Note: the PDK is modified. The flow below ran on ASAP7 with modified .lib files, in which the cells' delays, pin capacitances and power were randomly rescaled. The results are therefore not those of the original ASAP7. The other PDK files (.lef, .gds, wire RC) are unchanged.

`config.mk`:
```
export PLATFORM = asap7
export DESIGN_NAME = stage_if_flat
export DESIGN_NICKNAME = d
export VERILOG_FILES = /design/src/rtl/stage_if_pkg.sv /design/src/rtl/stage_if_if.sv /design/src/rtl/stage_if_next_pc.sv /design/src/rtl/stage_if.sv /design/src/flat_wrapper.sv
export SDC_FILE = /design/constraint.sdc
export NUM_CORES = 1
export LEC_CHECK = 0
export BUFFER_PORTS_ARGS = -buffer_cell BUFx4_ASAP7_75t_R
export CORE_UTILIZATION = 49
export CORNER = TC
export CTS_CLUSTER_SIZE = 24
export DETAILED_ROUTE_END_ITERATION = 10
export GPL_TIMING_DRIVEN = 0
export PLACE_DENSITY = 0.85
export SLEW_MARGIN = 20
export SYNTH_ARGS = -nofsm -noshare
export SYNTH_HDL_FRONTEND = slang
export SYNTH_SLANG_ARGS = --single-unit
export TC_NLDM_LIB_FILES = /design/modified/asap7sc7p5t_AO_RVT_TT_nldm_211120.lib /design/modified/asap7sc7p5t_INVBUF_RVT_TT_nldm_220122.lib /design/modified/asap7sc7p5t_OA_RVT_TT_nldm_211120.lib /design/modified/asap7sc7p5t_SIMPLE_RVT_TT_nldm_211120.lib /design/modified/asap7sc7p5t_SEQ_RVT_TT_nldm_220123.lib
```
`constraint.sdc`:
```
# times in ps, capacitances in fF
create_clock -name clock -period 500 [get_ports clock]
set_input_delay 50 -clock clock [delete_from_list [all_inputs] [get_ports clock]]
set_output_delay 50 -clock clock [all_outputs]
set_load 5 [all_outputs]
```
`src/rtl/stage_if_pkg.sv`:
```
// Purpose: shared pc_select encodings, IF FSM state type and NOP word.
// Latency: n/a (declarations only).
// Backpressure: n/a.
package stage_if_pkg;

    localparam logic [1:0] PCSEL_SEQ = 2'b00;   // sequential fetch_pc+4
    localparam logic [1:0] PCSEL_BR  = 2'b01;   // taken branch, pc_b
    localparam logic [1:0] PCSEL_JR  = 2'b10;   // register jump, a_id
    localparam logic [1:0] PCSEL_J   = 2'b11;   // j/jal, pc_j

    localparam logic [31:0] NOP_WORD = 32'h0000_0000;

    typedef enum logic [1:0] {
        ST_BOOT  = 2'd0,
        ST_FETCH = 2'd1,
        ST_HOLD  = 2'd2
    } if_state_e;

endpackage

```
`src/rtl/stage_if_if.sv`:
```
// Purpose: instruction memory request/ready handshake between IF and imem.
// Latency: n/a (wires only).
// Backpressure: imem_ready low holds the request; address must stay stable.
// Ports: master (IF) drives imem_req/imem_addr, slave (memory) drives imem_ready/imem_rdata.
interface stage_if_if;
    logic        imem_req;
    logic [31:0] imem_addr;
    logic        imem_ready;
    logic [31:0] imem_rdata;

    modport master (
        output imem_req,
        output imem_addr,
        input  imem_ready,
        input  imem_rdata
    );

    modport slave (
        input  imem_req,
        input  imem_addr,
        output imem_ready,
        output imem_rdata
    );
endinterface

```
`src/rtl/stage_if_next_pc.sv`:
```
// Purpose: combinational redirect-target mux and next-fetch-PC priority select.
// Latency: 0 cycles (pure combinational).
// Backpressure: none; callers decide when next_pc_o is used.
// Ports: pc_select_i/pc_b_i/a_id_i/pc_j_i pick the target; redirect_i and
//        redir_valid_i/redir_pc_i choose between live, pending and sequential PC.
module if_next_pc
    import stage_if_pkg::*;
(
    input  logic [1:0]  pc_select_i,
    input  logic [31:0] pc_b_i,
    input  logic [31:0] pc_j_i,
    input  logic [31:0] a_id_i,
    input  logic [31:0] fetch_pc_i,
    input  logic        redirect_i,
    input  logic        redir_valid_i,
    input  logic [31:0] redir_pc_i,
    output logic [31:0] target_o,
    output logic [31:0] pc_plus4_o,
    output logic [31:0] next_pc_o
);

    // 32-bit add wraps naturally: 32'hFFFFFFFC + 4 = 0.
    assign pc_plus4_o = fetch_pc_i + 32'd4;

    always_comb begin
        target_o = pc_j_i;
        case (pc_select_i)
            PCSEL_BR: target_o = pc_b_i;
            PCSEL_JR: target_o = a_id_i;
            PCSEL_J:  target_o = pc_j_i;
            default:  target_o = pc_j_i;
        endcase
    end

    // A redirect seen this cycle wins over one parked from an earlier cycle.
    always_comb begin
        next_pc_o = pc_plus4_o;
        if (redirect_i) begin
            next_pc_o = target_o;
        end else if (redir_valid_i) begin
            next_pc_o = redir_pc_i;
        end
    end

endmodule

```
`src/rtl/stage_if.sv`:
```
// Purpose: MIPS-style instruction fetch stage with delay-slot redirect and 1-entry hold buffer.
// Latency: fetched word reaches the IF/ID register on the edge that completes the fetch.
// Backpressure: ID stall freezes PC and IF/ID; a word returning during stall parks in HOLD.
// Ports: clock/reset_0 (sync active-low), stall, pc_select + pc_b/pc_j/a_id from ID,
//        imem handshake via stage_if_if.master, IF/ID outputs instr_id/pc4_id/id_valid.
module stage_if
    import stage_if_pkg::*;
#(
    parameter logic [31:0] RESET_PC = 32'h0000_0000
) (
    input  logic          clock,
    input  logic          reset_0,
    input  logic          stall,
    input  logic [1:0]    pc_select,
    input  logic [31:0]   pc_b,
    input  logic [31:0]   pc_j,
    input  logic [31:0]   a_id,
    stage_if_if.master    imem,
    output logic [31:0]   instr_id,
    output logic [31:0]   pc4_id,
    output logic          id_valid
);

    if_state_e   state_q, state_d;
    logic [31:0] fetch_pc_q, fetch_pc_d;
    logic [31:0] hold_q, hold_d;
    logic [31:0] instr_q, instr_d;
    logic [31:0] pc4_q, pc4_d;
    logic        valid_q, valid_d;
    logic        redir_valid_q, redir_valid_d;
    logic [31:0] redir_pc_q, redir_pc_d;

    logic        redirect;
    logic        consume;
    logic [31:0] word;
    logic        imem_req_c;
    logic [31:0] target;
    logic [31:0] pc_plus4;
    logic [31:0] next_pc;

    // Only a valid instruction that is actually leaving ID may redirect.
    assign redirect = !stall && valid_q && (pc_select != PCSEL_SEQ);

    if_next_pc u_next_pc (
        .pc_select_i   (pc_select),
        .pc_b_i        (pc_b),
        .pc_j_i        (pc_j),
        .a_id_i        (a_id),
        .fetch_pc_i    (fetch_pc_q),
        .redirect_i    (redirect),
        .redir_valid_i (redir_valid_q),
        .redir_pc_i    (redir_pc_q),
        .target_o      (target),
        .pc_plus4_o    (pc_plus4),
        .next_pc_o     (next_pc)
    );

    always_comb begin
        state_d       = state_q;
        fetch_pc_d    = fetch_pc_q;
        hold_d        = hold_q;
        instr_d       = instr_q;
        pc4_d         = pc4_q;
        valid_d       = valid_q;
        redir_valid_d = redir_valid_q;
        redir_pc_d    = redir_pc_q;
        imem_req_c    = 1'b0;
        consume       = 1'b0;
        word          = hold_q;

        case (state_q)
            ST_BOOT: begin
                state_d = ST_FETCH;
            end
            ST_FETCH: begin
                imem_req_c = 1'b1;
                if (imem.imem_ready) begin
                    if (stall) begin
                        hold_d  = imem.imem_rdata;
                        state_d = ST_HOLD;
                    end else begin
                        consume = 1'b1;
                        word    = imem.imem_rdata;
                    end
                end
            end
            ST_HOLD: begin
                if (!stall) begin
                    consume = 1'b1;
                    word    = hold_q;
                end
            end
            default: begin
                state_d = ST_BOOT;
            end
        endcase

        if (consume) begin
            instr_d       = word;
            pc4_d         = pc_plus4;
            valid_d       = 1'b1;
            fetch_pc_d    = next_pc;
            state_d       = ST_FETCH;
            redir_valid_d = 1'b0;
        end else if (!stall) begin
            instr_d = NOP_WORD;
            valid_d = 1'b0;
            // No word to carry the redirect yet: park it for the next consume.
            if (redirect) begin
                redir_valid_d = 1'b1;
                redir_pc_d    = target;
            end
        end
    end

    always_ff @(posedge clock) begin
        if (!reset_0) begin
            state_q       <= ST_BOOT;
            fetch_pc_q    <= RESET_PC;
            hold_q        <= NOP_WORD;
            instr_q       <= NOP_WORD;
            pc4_q         <= 32'd0;
            valid_q       <= 1'b0;
            redir_valid_q <= 1'b0;
            redir_pc_q    <= 32'd0;
        end else begin
            state_q       <= state_d;
            fetch_pc_q    <= fetch_pc_d;
            hold_q        <= hold_d;
            instr_q       <= instr_d;
            pc4_q         <= pc4_d;
            valid_q       <= valid_d;
            redir_valid_q <= redir_valid_d;
            redir_pc_q    <= redir_pc_d;
        end
    end

    assign imem.imem_req  = imem_req_c;
    assign imem.imem_addr = fetch_pc_q;
    assign instr_id       = instr_q;
    assign pc4_id         = pc4_q;
    assign id_valid       = valid_q;

endmodule
```
`src/flat_wrapper.sv`:
```
// flat-port wrapper written by rule: the top's interface ports become plain ports
module stage_if_flat import stage_if_pkg::*;
#(
    parameter logic [31:0] RESET_PC = 32'h0000_0000
)
  (clock, reset_0, stall, pc_select, pc_b, pc_j, a_id, instr_id, pc4_id, id_valid, imem_imem_req, imem_imem_addr, imem_imem_ready, imem_imem_rdata);
  stage_if_if imem_i ();
  input  logic clock;
  input  logic reset_0;
  input  logic stall;
  input  logic [1:0] pc_select;
  input  logic [31:0] pc_b;
  input  logic [31:0] pc_j;
  input  logic [31:0] a_id;
  output logic [31:0] instr_id;
  output logic [31:0] pc4_id;
  output logic id_valid;
  output wire logic [$bits(imem_i.imem_req)-1:0] imem_imem_req;
  output wire logic [$bits(imem_i.imem_addr)-1:0] imem_imem_addr;
  input wire logic [$bits(imem_i.imem_ready)-1:0] imem_imem_ready;
  input wire logic [$bits(imem_i.imem_rdata)-1:0] imem_imem_rdata;
  assign imem_imem_req = imem_i.imem_req;
  assign imem_imem_addr = imem_i.imem_addr;
  assign imem_i.imem_ready = imem_imem_ready;
  assign imem_i.imem_rdata = imem_imem_rdata;
  stage_if #(.RESET_PC(RESET_PC)) u_core (.clock(clock), .reset_0(reset_0), .stall(stall), .pc_select(pc_select), .pc_b(pc_b), .pc_j(pc_j), .a_id(a_id), .imem(imem_i), .instr_id(instr_id), .pc4_id(pc4_id), .id_valid(id_valid));
endmodule
```
`asap7_excerpts/config.mk`:
```
# From asap7/config.mk (excerpt)
# A value set with ?= is a default, which the design's own settings replace.
export DONT_USE_CELLS          = *x1p*_ASAP7* *xp*_ASAP7*
export DONT_USE_CELLS          += SDF* ICG*
export IO_PLACER_H             ?= M4
export IO_PLACER_V             ?= M5
export MIN_ROUTING_LAYER       ?= M2
export MIN_CLK_ROUTING_LAYER   ?= M4
export MAX_ROUTING_LAYER       ?= M7
```
`asap7_excerpts/tech.lef`:
```
# From asap7/lef/asap7_tech_1x_201209.lef (excerpt)
LAYER M1
  TYPE ROUTING ;
  DIRECTION VERTICAL ;
  PITCH 0.036 ;
  WIDTH 0.018 ;
END M1
LAYER M2
  TYPE ROUTING ;
  DIRECTION HORIZONTAL ;
  WIDTH 0.018 ;
  PITCH 0.045 0.036 ;
END M2
LAYER M3
  TYPE ROUTING ;
  DIRECTION VERTICAL ;
  PITCH 0.036 ;
  WIDTH 0.018 ;
END M3
LAYER M4
  TYPE ROUTING ;
  DIRECTION HORIZONTAL ;
  PITCH 0.048 ;
  WIDTH 0.024 ;
END M4
LAYER M5
  TYPE ROUTING ;
  DIRECTION VERTICAL ;
  PITCH 0.048 ;
  WIDTH 0.024 ;
END M5
LAYER M6
  TYPE ROUTING ;
  DIRECTION HORIZONTAL ;
  PITCH 0.064 ;
  WIDTH 0.032 ;
END M6
LAYER M7
  TYPE ROUTING ;
  DIRECTION VERTICAL ;
  PITCH 0.064 ;
  WIDTH 0.032 ;
  TYPE ROUTING ;
  DIRECTION VERTICAL ;
END M7
# From asap7/lef/asap7sc7p5t_28_R_1x_220121a.lef (excerpt)
SITE asap7sc7p5t
  CLASS CORE ;
  SIZE 0.054 BY 0.270 ;
END asap7sc7p5t
```
`asap7_excerpts/setRC.tcl`:
```
# From asap7/setRC.tcl (excerpt)
# kohm/um and fF/um, for estimates until the routed wires are extracted.
set_layer_rc -layer M2 -resistance 4.62311E-02 -capacitance 1.84542E-01
set_layer_rc -layer M3 -resistance 3.63251E-02 -capacitance 1.53955E-01
set_layer_rc -layer M4 -resistance 2.03083E-02 -capacitance 1.89434E-01
set_layer_rc -layer M5 -resistance 1.93005E-02 -capacitance 1.71593E-01
set_layer_rc -layer M6 -resistance 1.18619E-02 -capacitance 1.76146E-01
set_layer_rc -layer M7 -resistance 1.25311E-02 -capacitance 1.47030E-01
set_wire_rc -signal -resistance 3.23151E-02 -capacitance 1.73323E-01
set_wire_rc -clock -resistance 5.13971E-02 -capacitance 1.44549E-01
```
`asap7_excerpts/modified/cells.lib`:
```
/* modified .lib (not the original values) */
/* Excerpt of the modified library that the flow read. It holds, for a selection of cell families,
   the type with the most total area after synthesis of run 1. It also covers part of the worst
   setup path after layout of run 1. Some of that path's arcs have their delay table, with only the
   index points near the path's slews and loads. Where several tables fit an arc's edges, the
   slowest sets its delay; tables that set no delay on this path are left out. The other tables are
   samples, cut to their first index points. All files have the units and conditions of the first.
   Other cells, attributes and tables are omitted. */
/* /design/modified/asap7sc7p5t_AO_RVT_TT_nldm_211120.lib (modified) */
library (asap7sc7p5t_AO_RVT_TT_nldm_211120) {
  delay_model : table_lookup;
  capacitive_load_unit (1,ff);
  leakage_power_unit : "1pW";
  time_unit : "1ps";
  voltage_unit : "1V";
  nom_voltage : 0.7;
  lu_table_template (delay_template_7x7_x1) {
    variable_1 : input_net_transition;
    variable_2 : total_output_net_capacitance;
  }
  cell (AO32x1_ASAP7_75t_R) {
    area : 0.11664;
    leakage_power () {
      value : 70.1793;
    }
    pin (Y) {
      direction : output;
      function : "(A1 * A2 * A3) + (B1 * B2)";
      timing () {
        related_pin : "A1";
        timing_sense : positive_unate;
        timing_type : combinational;
        cell_rise (delay_template_7x7_x1) {
          index_1 ("5, 10");
          index_2 ("0.72, 1.44");
          values ( \
            "12.7387, 14.8515", \
            "13.4832, 15.6268" \
          );
        }
      }
    }
    pin (A1) {
      direction : input;
      capacitance : 0.502399;
    }
    pin (A2) {
      direction : input;
      capacitance : 0.416872;
    }
    pin (A3) {
      direction : input;
      capacitance : 0.465327;
    }
    pin (B1) {
      direction : input;
      capacitance : 0.443051;
    }
    pin (B2) {
      direction : input;
      capacitance : 0.401133;
    }
  }
}
/* /design/modified/asap7sc7p5t_INVBUF_RVT_TT_nldm_220122.lib (modified) */
library (asap7sc7p5t_INVBUF_RVT_TT_nldm_211120) {
  lu_table_template (delay_template_7x7_x1) {
    variable_1 : input_net_transition;
    variable_2 : total_output_net_capacitance;
  }
  cell (BUFx2_ASAP7_75t_R) {
    area : 0.0729;
    leakage_power () {
      value : 66.8487;
    }
    pin (Y) {
      direction : output;
      function : "A";
    }
    pin (A) {
      direction : input;
      capacitance : 0.577021;
    }
  }
  cell (BUFx6f_ASAP7_75t_R) {
    area : 0.1458;
    pin (Y) {
      direction : output;
      function : "A";
      timing () {
        related_pin : "A";
        timing_sense : positive_unate;
        timing_type : combinational;
        cell_fall (delay_template_7x7_x1) {
          index_1 ("40, 80, 160");
          index_2 ("5.76, 11.52, 23.04");
          values ( \
            "23.6818, 26.8008, 32.2092", \
            "30.4906, 33.7398, 39.2882", \
            "39.725, 43.2775, 49.0773" \
          );
        }
      }
    }
    pin (A) {
      direction : input;
      capacitance : 1.2991;
    }
  }
  cell (INVx1_ASAP7_75t_R) {
    area : 0.04374;
    leakage_power () {
      value : 42.4618;
    }
    pin (Y) {
      direction : output;
      function : "!A";
      timing () {
        related_pin : "A";
        timing_sense : negative_unate;
        timing_type : combinational;
        cell_rise (delay_template_7x7_x1) {
          index_1 ("10, 20, 40");
          index_2 ("1.44, 2.88, 5.76");
          values ( \
            "8.24729, 12.2922, 20.404", \
            "10.8407, 15.0269, 23.0448", \
            "14.696, 20.0476, 28.3729" \
          );
        }
      }
    }
    pin (A) {
      direction : input;
      capacitance : 0.880298;
    }
  }
}
/* /design/modified/asap7sc7p5t_OA_RVT_TT_nldm_211120.lib (modified) */
library (asap7sc7p5t_OA_RVT_TT_nldm_211120) {
  lu_table_template (delay_template_7x7_x1) {
    variable_1 : input_net_transition;
    variable_2 : total_output_net_capacitance;
  }
  power_lut_template (power_template_7x7_x1) {
    variable_1 : input_transition_time;
    variable_2 : total_output_net_capacitance;
  }
  cell (OA211x2_ASAP7_75t_R) {
    area : 0.11664;
    leakage_power () {
      value : 106.159;
    }
    pin (Y) {
      direction : output;
      function : "(A1 * B * C) + (A2 * B * C)";
      timing () {
        related_pin : "B";
        timing_sense : positive_unate;
        timing_type : combinational;
        when : "(A1 * !A2 * C)";
        cell_rise (delay_template_7x7_x1) {
          index_1 ("10, 20");
          index_2 ("1.44, 2.88, 5.76");
          values ( \
            "18.8669, 21.6421, 26.2801", \
            "20.4694, 23.2432, 27.8767" \
          );
        }
      }
      internal_power () {
        related_pin : "C";
        when : "(!A1 * A2 * B)";
        rise_power (power_template_7x7_x1) {
          index_1 ("5, 10");
          index_2 ("1.44, 2.88");
          values ( \
            "0.151434, 0.156409", \
            "0.149848, 0.154934" \
          );
        }
      }
    }
    pin (A1) {
      direction : input;
      capacitance : 0.536901;
    }
    pin (A2) {
      direction : input;
      capacitance : 0.568599;
    }
    pin (B) {
      direction : input;
      capacitance : 0.433193;
    }
    pin (C) {
      direction : input;
      capacitance : 0.444899;
    }
  }
}
/* /design/modified/asap7sc7p5t_SIMPLE_RVT_TT_nldm_211120.lib (modified) */
library (asap7sc7p5t_SIMPLE_RVT_TT_nldm_211120) {
  lu_table_template (delay_template_7x7_x1) {
    variable_1 : input_net_transition;
    variable_2 : total_output_net_capacitance;
  }
  power_lut_template (power_template_7x7_x1) {
    variable_1 : input_transition_time;
    variable_2 : total_output_net_capacitance;
  }
  cell (AND2x2_ASAP7_75t_R) {
    area : 0.08748;
    leakage_power () {
      value : 106.348;
    }
    pin (Y) {
      direction : output;
      function : "(A * B)";
    }
    pin (A) {
      direction : input;
      capacitance : 0.662157;
    }
    pin (B) {
      direction : input;
      capacitance : 0.721061;
    }
  }
  cell (AND3x1_ASAP7_75t_R) {
    area : 0.08748;
    pin (Y) {
      direction : output;
      function : "(A * B * C)";
      timing () {
        related_pin : "B";
        timing_sense : positive_unate;
        timing_type : combinational;
        cell_rise (delay_template_7x7_x1) {
          index_1 ("20, 40");
          index_2 ("2.88, 5.76, 11.52, 23.04");
          values ( \
            "28.488, 37.7034, 55.5445, 90.9831", \
            "31.7012, 40.972, 58.8203, 94.2731" \
          );
        }
      }
    }
    pin (A) {
      direction : input;
      capacitance : 0.807964;
    }
    pin (B) {
      direction : input;
      capacitance : 0.757631;
    }
    pin (C) {
      direction : input;
      capacitance : 0.756637;
    }
  }
  cell (NAND2x1_ASAP7_75t_R) {
    area : 0.08748;
    leakage_power () {
      value : 52.9166;
    }
    pin (Y) {
      direction : output;
      function : "(!A) + (!B)";
      timing () {
        related_pin : "A";
        timing_sense : negative_unate;
        timing_type : combinational;
        cell_rise (delay_template_7x7_x1) {
          index_1 ("20, 40, 80");
          index_2 ("0.72, 1.44");
          values ( \
            "12.7581, 15.1911", \
            "17.2785, 20.5094", \
            "23.6449, 28.2265" \
          );
        }
      }
      internal_power () {
        related_pin : "B";
        rise_power (power_template_7x7_x1) {
          index_1 ("5, 10, 20");
          index_2 ("0.72, 1.44");
          values ( \
            "0.180322, 0.187495", \
            "0.173228, 0.178848", \
            "0.166211, 0.170487" \
          );
        }
      }
    }
    pin (A) {
      direction : input;
      capacitance : 1.41596;
    }
    pin (B) {
      direction : input;
      capacitance : 1.41617;
    }
  }
  cell (NOR2x1_ASAP7_75t_R) {
    area : 0.08748;
    leakage_power () {
      value : 59.0852;
    }
    pin (Y) {
      direction : output;
      function : "(!A * !B)";
    }
    pin (A) {
      direction : input;
      capacitance : 1.19162;
    }
    pin (B) {
      direction : input;
      capacitance : 1.21044;
    }
  }
  cell (NOR3x2_ASAP7_75t_R) {
    area : 0.2916;
    pin (Y) {
      direction : output;
      function : "(!A * !B * !C)";
      timing () {
        related_pin : "A";
        timing_sense : negative_unate;
        timing_type : combinational;
        cell_fall (delay_template_7x7_x1) {
          index_1 ("40, 80");
          index_2 ("5.76, 11.52, 23.04");
          values ( \
            "27.0879, 36.7953, 55.1059", \
            "35.8323, 48.8357, 69.1001" \
          );
        }
      }
    }
    pin (A) {
      direction : input;
      capacitance : 3.16879;
    }
    pin (B) {
      direction : input;
      capacitance : 3.09893;
    }
    pin (C) {
      direction : input;
      capacitance : 2.85871;
    }
  }
  cell (OR3x1_ASAP7_75t_R) {
    area : 0.08748;
    leakage_power () {
      value : 66.187;
    }
    pin (Y) {
      direction : output;
      function : "(A) + (B) + (C)";
      timing () {
        related_pin : "A";
        timing_sense : positive_unate;
        timing_type : combinational;
        cell_rise (delay_template_7x7_x1) {
          index_1 ("5, 10, 20");
          index_2 ("0.72, 1.44");
          values ( \
            "7.71673, 9.4917", \
            "8.68863, 10.4602", \
            "10.3561, 12.132" \
          );
        }
      }
    }
    pin (A) {
      direction : input;
      capacitance : 0.739386;
    }
    pin (B) {
      direction : input;
      capacitance : 0.691328;
    }
    pin (C) {
      direction : input;
      capacitance : 0.691685;
    }
  }
  cell (XNOR2x2_ASAP7_75t_R) {
    area : 0.16038;
    leakage_power () {
      value : 217.614;
    }
    pin (Y) {
      direction : output;
      function : "(A * B) + (!A * !B)";
      timing () {
        related_pin : "A";
        timing_sense : positive_unate;
        timing_type : combinational;
        when : "B";
        cell_rise (delay_template_7x7_x1) {
          index_1 ("5, 10, 20");
          index_2 ("1.44, 2.88");
          values ( \
            "16.3112, 19.0639", \
            "17.1712, 19.9236", \
            "18.8458, 21.589" \
          );
        }
      }
    }
    pin (A) {
      direction : input;
      capacitance : 1.29363;
    }
    pin (B) {
      direction : input;
      capacitance : 1.25066;
    }
  }
}
/* /design/modified/asap7sc7p5t_SEQ_RVT_TT_nldm_220123.lib (modified) */
library (asap7sc7p5t_SEQ_RVT_TT_nldm_220123) {
  lu_table_template (delay_template_7x7) {
    variable_1 : input_net_transition;
    variable_2 : total_output_net_capacitance;
  }
  power_lut_template (passive_power_template_7x1) {
    variable_1 : input_transition_time;
  }
  cell (DFFHQNx1_ASAP7_75t_R) {
    area : 0.2916;
    leakage_power () {
      value : 192.979;
    }
    pin (QN) {
      direction : output;
      function : "IQN";
      timing () {
        related_pin : "CLK";
        timing_sense : non_unate;
        timing_type : rising_edge;
        cell_fall (delay_template_7x7) {
          index_1 ("10, 20, 40");
          index_2 ("2.88, 5.76");
          values ( \
            "33.3757, 40.2104", \
            "35.1749, 42.0113", \
            "38.2702, 45.1077" \
          );
        }
      }
    }
    pin (CLK) {
      direction : input;
      capacitance : 0.678872;
      internal_power () {
        when : "(!D * !QN)";
        fall_power (passive_power_template_7x1) {
          index_1 ("5, 10");
          values ( \
            "0.791895, 0.787159" \
          );
        }
      }
    }
    pin (D) {
      direction : input;
      capacitance : 0.799115;
    }
    ff (IQN,IQNN) {
      clocked_on : "CLK";
      next_state : "!D";
    }
  }
}
```
(results with the modified .lib)
# After elaboration in Yosys (flattened, before gate mapping)
# Index checks and enable logic that the tools add are counted.
# totals
regBits	164
latchBits	0
ramBits	0
rom_bits	0
input_bits	134
output_inout_bits	98
wordCells	53
mem_count	0
# classes
addsub	1
mul	0
div_mod_pow	0
magnitude_cmp	0
n_eq_ne	10
shifts	0
n_mux	18
bitwise_logic	4
reduce_logical	11
# op_table
operator	count
32-bit 2-to-1 mux	7
32-bit case mux with 2 select lines	1
32-bit by 3-bit adder with 32-bit output, second input constant	1
3-bit AND reduction	4
1-bit 2-to-1 mux	6
3-bit by 2-bit inequality test with 1-bit output, second input constant	2
2-bit case mux with 3 select lines	1
2-bit by 1-bit == test with 1-bit output, second input constant	2
2-bit == test, second input constant	2
2-bit 2-to-1 mux	2
2-bit by 1-bit inequality test with 1-bit output, second input constant	2
2-bit inequality test, second input constant	2
1-bit inverter	4
1-bit logical AND	2
2-bit logical NOT	1
1-bit case mux with 2 select lines	1
2-bit AND reduction	1
2-bit nonzero test	1
2-bit OR reduction	1
1-bit logical NOT	1

# Longest topological paths before layout
# Gate-level depths: netlist of run 1.
# logic_depth
depth_word	5
ltp_mapped	9
depth_no_buf	5

# Cells and area by module
# From an unflattened synthesis of run 1, not the netlist that was laid out.
# unflattened
hier_cells	1167
area_unflattened_um2	138.554
# modules_own_cells
module	n_inst	cells_per_inst	area_each_um2	seq_area_each_um2
stage_if	1	742	97.496	47.822
if_next_pc	1	425	41.057	0.000

# Worst setup path before layout of run 1
# No wires, ideal clock.
# synth_timing
path_type	input to register
from	input port stall
to	register u_core.fetch_pc_q[30], in the netlist u_core.imem.imem_addr[30]
setup_time_ps	9.2
arrival_ps	201.7
t_required_ps	490.8
path_slack_ps	289.1
cell_stages	8
n_path_buf	3
path_cell_list	BUFx6f > INVx1 > AND3x1 > BUFx2 > OA21x2 > BUFx3 > AND3x1 > AO221x1
# synth_via
elab_chain_len	4
word_cells_on_any_way	7
cone_classes	mux (4); reduce/logical (3)
# synth_rtl
element	line_no	source
from (decl)	flat_wrapper.sv:10	input logic stall;
branches (longest 4 deep; another with 1-bit case mux with 2 select lines)	n/a	
to (signal assigned)	stage_if.sv:128	fetch_pc_q <= fetch_pc_d;
to (decl)	stage_if.sv:25	logic [31:0] fetch_pc_q, fetch_pc_d;
# Parallel ways; which one is timed is not known.
# A chain may end at the register's enable or synchronous reset.

# Worst setup path in the final report of run 1
# layout_timing
from	register u_core.state_q[0]
to	register u_core.redir_pc_q[20]
# layout_via
elab_chain_len	4
word_cells_on_any_way	5
cone_classes	eq/ne (2); mux (1); bitwise (1); reduce/logical (1)
# layout_rtl
element	line_no	source
from (decl)	stage_if.sv:24	if_state_e state_q, state_d;
from (signal assigned)	stage_if.sv:127	state_q <= state_d;
2-bit == test or 2-bit by 1-bit == test with 1-bit output (tied branches)	stage_if.sv:71	case (state_q)
1-bit case mux with 2 select lines *	stage_if.sv:71	
1-bit inverter (no source line) *	n/a	
3-bit AND reduction (no source line) *	n/a	
to (signal assigned)	stage_if.sv:134	redir_pc_q <= redir_pc_d;
to (decl)	stage_if.sv:31	logic [31:0] redir_pc_q, redir_pc_d;
# Every way passes the cells marked *; elsewhere a longest branch is shown, timed or not.

# The excerpt's cells in the synthesized netlist of run 1
# synth_cells_by_type
cell_type	count	area_um2
DFFHQNx1	164	47.822
OA211x2	127	14.813
NAND2x1	142	12.422
INVx1	172	7.523
BUFx2	87	6.342
AO32x1	50	5.832
AND2x2	44	3.849
OR3x1	44	3.849
NOR2x1	26	2.274
AND3x1	18	1.575
XNOR2x2	6	0.962
BUFx6f	6	0.875
NOR3x2	3	0.875
types not in the excerpt (33)	276	32.193
all cells	1165	141.207

# Worst setup path after layout of run 1, arc by arc
# Loads are pin plus wire capacitance. Wire resistance can move a delay away from a plain table lookup.
# layout_path_start
path_type	register to register
launch_clock_arrival_ps	71.4
# layout_path_arcs
cell_type	pins	edges	wire_delay_in_ps	in_slew_ps	fanout	load_fF	cell_delay_ps
DFFHQNx1	CLK->QN	rise->fall	0.0	15.0	4	3.43	35.4
INVx1	A->Y	fall->rise	0.3	21.8	5	4.01	18.5
AND3x1	B->Y	rise->rise	0.2	28.5	4	8.82	47.7
NOR3x2	A->Y	rise->fall	2.3	67.5	8	9.13	38.9
BUFx6f	A->Y	fall->fall	2.3	49.3	10	15.86	28.8
NAND2x1	A->Y	fall->rise	4.1	24.3	1	0.66	13.5
OA211x2	B->Y	rise->rise	0.1	13.0	1	1.01	18.5
# layout_capture
arrival_ps	282.0
t_required_ps	561.4
path_slack_ps	279.4

(results with the modified .lib)
==> results_dict.tcl, run 1 <==
set metrics [dict create \
    final_hold_viol_count 0 \
    cts_sinks 164 \
    path_max_fanout 10 \
    start_kind "register" \
    wl_per_cell_um 2.39 \
    die_y_um 19.0 \
    nets 1545 \
    p_sw_mw 0.314 \
    hold_end "u_core.state_q[0]$_SDFFE_PN0P_" \
    status "finished clean" \
    ys_seq_area_share_pct 33.9 \
    fillerInstances 1383 \
    critical-path-top-delay-family "simple AND/OR/NAND/NOR gates" \
    grt_overflow 0 \
    setup-tns-final_ps 0 \
    cts_tree "done" \
    synth_top_area_cell "DFFHQNx1" \
    postRouteAntennaNets 0 \
    cts_setup_buffers 0 \
    die-area_um2 360 \
    leakage_nw 114 \
    drt-initial-drc-count 232 \
    crit_buf_inv 2 \
    hold_start "imem_imem_ready" \
    crit_arrival_ps 282 \
    vias 11800 \
    clkSlewWorstSetupHoldPaths_ps 15 \
    cts_root_buf "BUFx4" \
    finalCritPeriodShare_pct 44.1 \
    cp-end-kind "register" \
    grt_pass1_vias 10600 \
    critPathKind "reg2reg" \
    ctsResizeCount 0 \
    ys_types 46 \
    r2r_end "u_core.redir_pc_q[20]$_SDFFE_PN0P_" \
    placed_cells 1516 \
    area_growth_pct 23.2 \
    grt_first_pass_wirelength_mm 5.65 \
    maxCapViolations 0 \
    max_freq_mhz 4530 \
    final_cells 1548 \
    swShare_pct 26.6 \
    synth_fp_nets 1299 \
    ios 232 \
    multi_input_area_um2 77.3 \
    slew_headroom_pct 75.6 \
    ys_ff_latch 164 \
    r2r_start "u_core.state_q[0]$_SDFFE_PN0P_" \
    avgSynthCellArea_um2 0.121 \
    clock_path_buffers 2 \
    dpl.hpwl_mm 2.92 \
    rr_worst_depth 6 \
    cts.hold.buffers_added 0 \
    cts-htree-levels 4 \
    critPathSlowestCell "AND3x1" \
    core_um2 283 \
    irDropWorstVdd_mv 2.84 \
    seqPwrFrac_pct 48.9 \
    drive_above_1_share_pct 45.2 \
    die_width_um 19.0 \
    antenna_cells 0 \
    cts_buffers 17 \
    synth_area_um2 141 \
    num_rows 62 \
    portBuffers 227 \
    hp-class "in2reg" \
    power_density_mw_per_mm2 6770 \
    viasPerCell 7.59 \
    syn_inst 1165 \
    wirelength_mm 3.69 \
    yosysWarnings 1 \
    fin_crit_ps 221 \
    yosys.area.top_type_share_pct 33.9 \
    finClkSkew_ps 7.31 \
    grt.total_usage_pct 12.3 \
    gp_congestion 0.572 \
    hold_path_depth 3 \
    worstPathRequired_ps 561 \
    rsz0062_at_grt "false" \
    grt_max_degree 17 \
    drcViolationCount 0 \
    pwr-share-clk_pct 35.7 \
    combPwrFrac_pct 15.3 \
    initial_core_util_pct 49.9 \
    internal-power_mw 0.864 \
    slew_violations 0 \
    clock_latency_ps 72 \
    setup_viol 0 \
    async_flop_share_pct 0 \
    slowest_delay_ps 48 \
    drtPass1Iterations 4 \
    crit_chain "INVx1 -> AND3x1 -> NOR3x2 -> BUFx6f -> NAND2x1 -> OA211x2" \
    ff2ff_setup_slack_ps 279 \
    worstMarginPinSlew_ps 77.9 \
    synth_flop_cell "DFFHQNx1" \
    ff_latch_area_um2 47.8 \
    synth_area_leaders "DFFHQNx1 34%, OA211x2 10%, NAND2x1 8.8%" \
]
-- cell usage after synthesis, drive strengths merged, types with 5 or more instances --
cell and number:
AOI211 14, AOI221 16, AO21 64, XNOR2 7, OR4 15, AND3 18
OA21 38, OAI21 24, DFFHQN 164, OR3 45, NAND2 144, NOR2 27
INV 172, BUF 104, OA211 127, AO32 50, OR2 43, AOI21 8
NOR3 6, AO221 5, AND2 44, AND4 8
-- layout by cell type (no fill, tap or decap), types with 4 or more instances in the layout --
master,count
OR3x1,44
AOI211x1,14
AND2x2,44
INVx1,172
BUFx2,87
AO21x1,64
AO32x1,50
OA21x2,38
DFFHQNx1,164
AND3x1,18
AOI221x1,16
BUFx6f,6
BUFx4,228
AND4x1,7
XNOR2x2,6
AOI21x1,8
OR2x2,41
NAND3x1,4
NAND2x1,142
BUFx3,10
NOR2x1,26
OR5x1,4
AO221x1,4
OR4x1,12
OA211x2,127
BUFx10,18
OAI21x1,24
-- kinds of logic (layout without fill, tap and decap cells) --
| group | after synthesis | after routing | synth area share [%] |
|---|---|---|---|
| flip-flops | 164 | 164 | 33.9 |
| XOR/XNOR | 8 | 8 | 0.919 |
| AND/OR/NAND/NOR | 360 | 360 | 23.8 |
| buffers and inverters | 276 | 535 | 11.4 |
| AO/OA/AOI/OAI | 357 | 357 | 30.0 |
-- metal layers --
metal | wire (µm) | track usage (%)
M5 | 72 | 2.21
M2 | 1290 | 27.6
M6 | 0 | 0
M4 | 571 | 5.44
M3 | 1760 | 24.7
M7 | 0 | 0
-- worst reg2reg max path: stages, from the launching register on --
cell	delay [ps]
DFFHQNx1	35
INVx1	19
AND3x1	48
NOR3x2	41
BUFx6f	31
NAND2x1	18
OA211x2	19
-- layout make-up --
| type | count | area share, % |
|---|---|---|
| buffer | 104 | 4.90 |
| clock buffer | 23 | 2.98 |
| clock inverter | 9 | 0.436 |
| inverter | 172 | 4.33 |
| multi-input combinational | 725 | 44.5 |
| sequential | 164 | 27.5 |
| tap | 124 | 2.08 |
| timing repair buffer | 227 | 13.3 |
-- per-stage QoR --
stage | total power, mW | hold WS, ps | setup slack, ps | area, µm² | util [%]
CTS | 1.18 | 8.26 | 281 | 174 | 61.5
finish | 1.18 | 8.33 | 279 | 174 | 61.5
floorplan | 0.713 | 29.9 | 289 | 141 | -
detailed placement | 0.773 | 31.1 | 264 | 168 | 59.4
global route | 1.20 | 4.82 | 271 | 174 | 61.5
global placement | 0.772 | 31.0 | 267 | 168 | 59.4
-- how the worst max path moves through the flow --
stage	slack [ps]	endpoint	depth (start not counted)	start
after floorplan	289	u_core.imem.imem_addr[30]$_SDFFE_PN0P_	8	stall
after global placement	267	u_core.redir_pc_q[14]$_SDFFE_PN0P_	7	stall
after detailed placement	264	u_core.redir_pc_q[20]$_SDFFE_PN0P_	7	stall
after CTS	281	imem_imem_req	3	u_core.state_q[0]$_SDFFE_PN0P_
after global routing	271	u_core.redir_pc_q[20]$_SDFFE_PN0P_	6	u_core.state_q[0]$_SDFFE_PN0P_
final	279	u_core.redir_pc_q[20]$_SDFFE_PN0P_	6	u_core.state_q[0]$_SDFFE_PN0P_
-- power groups by stage --
stage	registers, mW	logic [mW]	clock network, mW
after floorplan	0.592	0.121	0
after global placement	0.593	0.178	0
after detailed placement	0.593	0.180	0
after CTS	0.577	0.180	0.420
after global routing	0.577	0.188	0.432
final	0.576	0.181	0.421
-- registers in the layout, indices dropped and copies added (netlist names) --
| signal | cells |
|---|---|
| u_core.redir_pc_q | 32 |
| u_core.imem.imem_addr | 32 |
| u_core.id_valid | 1 |
| u_core.pc4_id | 32 |
| u_core.instr_id | 32 |
| u_core.hold_q | 32 |
| u_core.redir_valid_q | 1 |
| u_core.state_q | 2 |
(Power assumes the default switching activity.)
==> run 2: changes to the inputs <==
==> constraint.sdc (replaced) <==
# times in ps, capacitances in fF
create_clock -name clock -period 220 [get_ports clock]
set_input_delay 22 -clock clock [delete_from_list [all_inputs] [get_ports clock]]
set_output_delay 22 -clock clock [all_outputs]
set_load 5 [all_outputs]
(results with the modified .lib)
==> run 2 against run 1 <==
Wire length rose by 4.2%. Flip-flop and latch count did not move. Total power rose by 130%. Sequential share of layout area fell by 1.1 points. Critical path type unchanged.
==> results_dict.tcl, run 2 (synthesis results as in run 1) <==
set metrics [dict create \
    cts-htree-levels 4 \
    clock_path_buffers 2 \
    p_sw_mw 0.723 \
    cts_sinks 164 \
    clkSlewWorstSetupHoldPaths_ps 17 \
    m3_length_mm 1.87 \
    ios 232 \
    grt_pass1_vias 11000 \
    antenna_cells 0 \
    viasPerCell 7.48 \
    ff2ff_setup_slack_ps 8 \
    clock_latency_ps 72 \
    crit_chain "NOR2x2 -> NAND2x2 -> NOR3x2 -> BUFx6f -> NAND2x1 -> OA211x2" \
    nets 1644 \
    slew_headroom_pct 74.8 \
    internal-power_mw 1.99 \
    r2r_end "u_core.redir_pc_q[20]$_SDFFE_PN0P_" \
    finClkSkew_ps 6.73 \
    drtPass1Iterations 4 \
    hold_start "pc_j[30]" \
    area_growth_pct 28.3 \
    ff_latch_area_um2 47.8 \
    postRouteAntennaNets 0 \
    drcViolationCount 0 \
    core_um2 283 \
    wirelength_mm 3.85 \
    gp_congestion 0.572 \
    grt_overflow 0 \
    worstMarginPinSlew_ps 80.5 \
    setup_viol 0 \
    leakage_nw 118 \
    swShare_pct 26.7 \
    start_kind "register" \
    setup-tns-final_ps 0 \
    r2r_start "u_core.id_valid$_SDFFE_PN0P_" \
    fillerInstances 1325 \
    status "finished clean" \
    combPwrFrac_pct 16.4 \
    power_density_mw_per_mm2 15000 \
    rsz0062_at_grt "false" \
    cts_root_buf "BUFx4" \
    grt_max_degree 17 \
    routedLengthm2_mm 1.34 \
    hp-class "in2reg" \
    pwr-share-clk_pct 35.3 \
    die-area_um2 360 \
    multi_input_area_um2 77.3 \
    worst_slack_ps 7.73 \
    final_cell_mix "228 x BUFx4, 184 x BUFx2, 171 x INVx1" \
    rr_worst_depth 6 \
    critPathKind "reg2reg" \
    max_freq_mhz 4710 \
    critPathSlowestCell "NOR3x2" \
    dpl.hpwl_mm 2.92 \
    grt_first_pass_wirelength_mm 5.86 \
    seqPwrFrac_pct 48.3 \
    drt-initial-drc-count 291 \
    path_max_fanout 10 \
    die_width_um 19.0 \
    num_rows 62 \
    maxCapViolations 0 \
    irDropWorstVdd_mv 6.54 \
    final_hold_viol_count 0 \
    total_power_mw 2.71 \
    slowest_delay_ps 37 \
    finalCritPeriodShare_pct 96.5 \
    worstPathRequired_ps 281 \
    drive_above_1_share_pct 48.9 \
    grt.total_usage_pct 12.7 \
    vias 12300 \
    cp-end-kind "register" \
    slew_violations 0 \
    cts_buffers 17 \
    fin_crit_ps 212 \
    final_common_cell "BUFx4" \
    hold_path_depth 5 \
    crit_arrival_ps 273 \
    die_y_um 19.0 \
    portBuffers 227 \
    cts_tree "done" \
    hold_end "u_core.redir_pc_q[30]$_SDFFE_PN0P_" \
    initial_core_util_pct 49.9 \
    wl_per_cell_um 2.34 \
    m4_length_um 562 \
    place_ws_ps 7.58 \
]
==> run 2: worst max-delay path: cells and delay by family, from the launching register on <==
| kind | cells | cell delay [ps] |
|---|---|---|
| AOI/OAI and AO/OA | 1 | 18 |
| buffers and inverters | 1 | 28 |
| DFF | 1 | 36 |
| and+or+nand+nor | 4 | 107 |
==> run 2: repair_timing <==
item	4_1_cts	5_1_grt
resized for setup	0	4
endpoints found under the setup margin	0	52
setup buffers	0	1
hold buffers	76	23
hold endpoints to repair	57	15
==> run 2: layer usage <==
metal,track usage (%),vias up,part of all wire [%]
M5,2.21,2,1.9
M7,0,-,0
M3,25.9,1004,49
M6,0,0,0.026
M2,28.5,6482,35
M1,-,4709,-
M4,5.23,115,15
==> run 2: area by class of cell <==
cell class | count | share of cell area (%)
Buffer | 103 | 4.69
Clock buffer | 23 | 2.86
Clock inverter | 9 | 0.418
Inverter | 172 | 4.16
Multi-Input combinational cell | 725 | 42.7
Sequential cell | 164 | 26.4
Tap cell | 124 | 2.00
Timing Repair Buffer | 327 | 16.8
==> run 2: metrics by stage <==
step                util (%)  cell area, µm²  cells  hold slack [ps]
floorplan                  -             141   1165             29.9
global placement        59.4             168   1516             31.0
detailed placement      59.4             168   1516             31.1
CTS                     63.4             179   1624            0.113
global route            64.1             181   1647            0.126
finish                  64.1             181   1647            0.657
==> run 2: power groups by stage <==
stage	Clock [mW]	Sequential, mW	Combinational [mW]
3_3_place_gp	0	1.35	0.405
5_1_grt	0.981	1.31	0.460
2_1_floorplan	0	1.35	0.275
6_report	0.957	1.31	0.443
4_1_cts	0.954	1.31	0.433
3_5_place_dp	0	1.35	0.408
==> run 2: worst max path at each step <==
stage | from | to | depth (start not counted)
4_1_cts | u_core.state_q[0]$_SDFFE_PN0P_ | u_core.redir_pc_q[20]$_SDFFE_PN0P_ | 6
3_5_place_dp | u_core.state_q[0]$_SDFFE_PN0P_ | u_core.redir_pc_q[20]$_SDFFE_PN0P_ | 6
5_1_grt | u_core.id_valid$_SDFFE_PN0P_ | u_core.redir_pc_q[20]$_SDFFE_PN0P_ | 6
2_1_floorplan | u_core.state_q[1]$_SDFFE_PP0P_ | u_core.instr_id[10]$_SDFFE_PN0P_ | 7
3_3_place_gp | u_core.state_q[0]$_SDFFE_PN0P_ | u_core.redir_pc_q[14]$_SDFFE_PN0P_ | 6
6_report | u_core.id_valid$_SDFFE_PN0P_ | u_core.redir_pc_q[20]$_SDFFE_PN0P_ | 6
==> run 3: changes to the inputs <==
--- a/config.mk
+++ b/config.mk
@@ -12,6 +12,7 @@
 export DETAILED_ROUTE_END_ITERATION = 10
 export GPL_TIMING_DRIVEN = 0
 export PLACE_DENSITY = 0.85
+export REMOVE_ABC_BUFFERS = 1
 export SLEW_MARGIN = 20
 export SYNTH_ARGS = -nofsm -noshare
 export SYNTH_HDL_FRONTEND = slang
(results with the modified .lib)
==> run 3 against run 2 <==
The run now ends with setup timing unresolved. Die area is the same. Global-route usage decreased by 1.4 points. Sequential power barely moved. Register-to-register slack worse by 12 ps. Via count is 4.2% lower. Largest cell class unchanged. Highest routed layer is now M5.
==> results_dict.tcl, run 3 (synthesis results as in run 1) <==
set metrics [dict create \
    drt-initial-drc-count 210 \
    dpl.hpwl_mm 2.30 \
    critPathKind "reg2reg" \
    multi_input_area_um2 77.7 \
    nets 1563 \
    grt_first_pass_wirelength_mm 5.35 \
    place_ws_ps -98.6 \
    drcViolationCount 0 \
    place_area_um2 164 \
    cts_buffers 17 \
    status "finished with violations" \
    crit_arrival_ps 288 \
    worstMarginPinSlew_ps 228 \
    finalCritPeriodShare_pct 102 \
    pwr-share-clk_pct 36.7 \
    vias 11800 \
    die-area_um2 360 \
    swShare_pct 30.7 \
    grt_overflow 0 \
    postRouteAntennaNets 0 \
    antenna_cells 0 \
    grt.total_usage_pct 11.3 \
    start_kind "register" \
    hp-class "in2reg" \
    cts_tree "done" \
    clock_latency_ps 73 \
    whs_ps 2.20 \
    wirelength_mm 3.43 \
    fin_area_um2 180 \
    initial_core_util_pct 49.9 \
    setup_viol 3 \
    slew_violations 0 \
    combPwrFrac_pct 15.5 \
    path_max_fanout 38 \
    power_density_mw_per_mm2 15200 \
    viasPerCell 7.53 \
    max_freq_mhz 4470 \
    drtPass1Iterations 4 \
    cts_sinks 164 \
    cts_root_buf "BUFx4" \
    ff_latch_area_um2 47.9 \
    worstPathRequired_ps 284 \
    gp_congestion 0.549 \
    p_sw_mw 0.841 \
    cts-htree-levels 4 \
    leakage_nw 118 \
    portBuffers 231 \
    final_common_cell "BUFx4" \
    worst_slack_ps -3.93 \
    area_growth_pct 27.2 \
    wl_per_cell_um 2.19 \
    core_um2 283 \
    slew_headroom_pct 28.9 \
    grt_max_degree 128 \
    total_power_mw 2.74 \
    violations "setup timing" \
    clkSlewWorstSetupHoldPaths_ps 22 \
    final_cell_mix "232 x BUFx4, 170 x INVx1, 162 x DFFHQNx1" \
    grt_pass1_vias 10700 \
    ios 232 \
    rsz0062_at_grt "false" \
    cp-end-kind "register" \
    fillerInstances 1320 \
    finClkSkew_ps 7.71 \
    fin_crit_ps 224 \
    irDropWorstVdd_mv 7.17 \
    num_rows 62 \
    die_y_um 19.0 \
    setup-tns-final_ps -4.37 \
    final_hold_viol_count 0 \
    drive_above_1_share_pct 46.5 \
    maxCapViolations 0 \
    internal-power_mw 1.89 \
    clock_path_buffers 2 \
    seqPwrFrac_pct 47.8 \
    die_width_um 19.0 \
]
## run 3: cell count changes in the layout (fill, tap and decap cells not counted), sizes merged
cell,before,now
CKINVDC,0,10
INV,181,176
OA21,38,39
BUF,453,365
NAND2,144,145
## run 3: cell type report
class,instances,share of cell area (%)
Clock inverter,14,2.24
Multi-Input combinational cell,727,43.3
Inverter,172,4.21
Timing Repair Buffer,347,19.5
Clock buffer,18,2.12
Tap cell,124,2.01
Sequential cell,164,26.7
## run 3: stage by stage
step           utilization, %  std cells
4_1_cts                  63.0       1550
5_1_grt                  63.5       1566
6_report                 63.5       1566
2_1_floorplan               -       1061
3_5_place_dp             57.9       1431
3_3_place_gp             56.5       1416
## run 3: worst paths after layout
| check | end | slack, ps | cells after the start | startpoint |
|---|---|---|---|---|
| max | u_core.imem.imem_addr[23]$_SDFFE_PN0P_ | -4 | 5 | u_core.id_valid$_SDFFE_PN0P_ |
| max reg2reg | u_core.imem.imem_addr[23]$_SDFFE_PN0P_ | -4 | 5 | u_core.id_valid$_SDFFE_PN0P_ |
| min reg2reg | u_core.redir_pc_q[31]$_SDFFE_PN0P_ | 31 | 1 | u_core.redir_pc_q[31]$_SDFFE_PN0P_ |
| min | u_core.instr_id[15]$_SDFFE_PN0P_ | 2 | 3 | stall |
## run 3: critical path, cell delays in order (launching register included)
cell	delay (ps)
DFFHQNx1	37
NOR2x2	27
AND2x2	59
AO21x1	23
OA211x2	25
OR4x1	20
## run 3: power groups by stage
| stage | registers, mW | clock network (mW) | logic [mW] |
|---|---|---|---|
| 6_report | 1.31 | 1.00 | 0.425 |
| 5_1_grt | 1.31 | 1.03 | 0.443 |
| 4_1_cts | 1.31 | 1.00 | 0.420 |
| 3_5_place_dp | 1.35 | 0 | 0.392 |
| 3_3_place_gp | 1.35 | 0 | 0.378 |
| 2_1_floorplan | 1.35 | 0 | 0.225 |
## run 3: timing repair
item                                    4_1_cts  5_1_grt
setup buffers                                 3        8
endpoints found under the setup margin      134       36
cloned                                        2        0
gates resized for setup                      11        2
hold buffers                                 82        8
pin swaps                                     5        3
endpoints found under the hold margin        68        8
## run 3: layer usage
| layer | up-vias | routed length, µm | track usage, % |
|---|---|---|---|
| M4 | 169 | 428 | 3.97 |
| M5 | 0 | 129 | 2.81 |
| M2 | 6217 | 1170 | 24.5 |
| M7 | - | 0 | 0 |
| M3 | 855 | 1700 | 23.7 |
| M6 | 0 | 0 | 0 |
| M1 | 4549 | - | - |
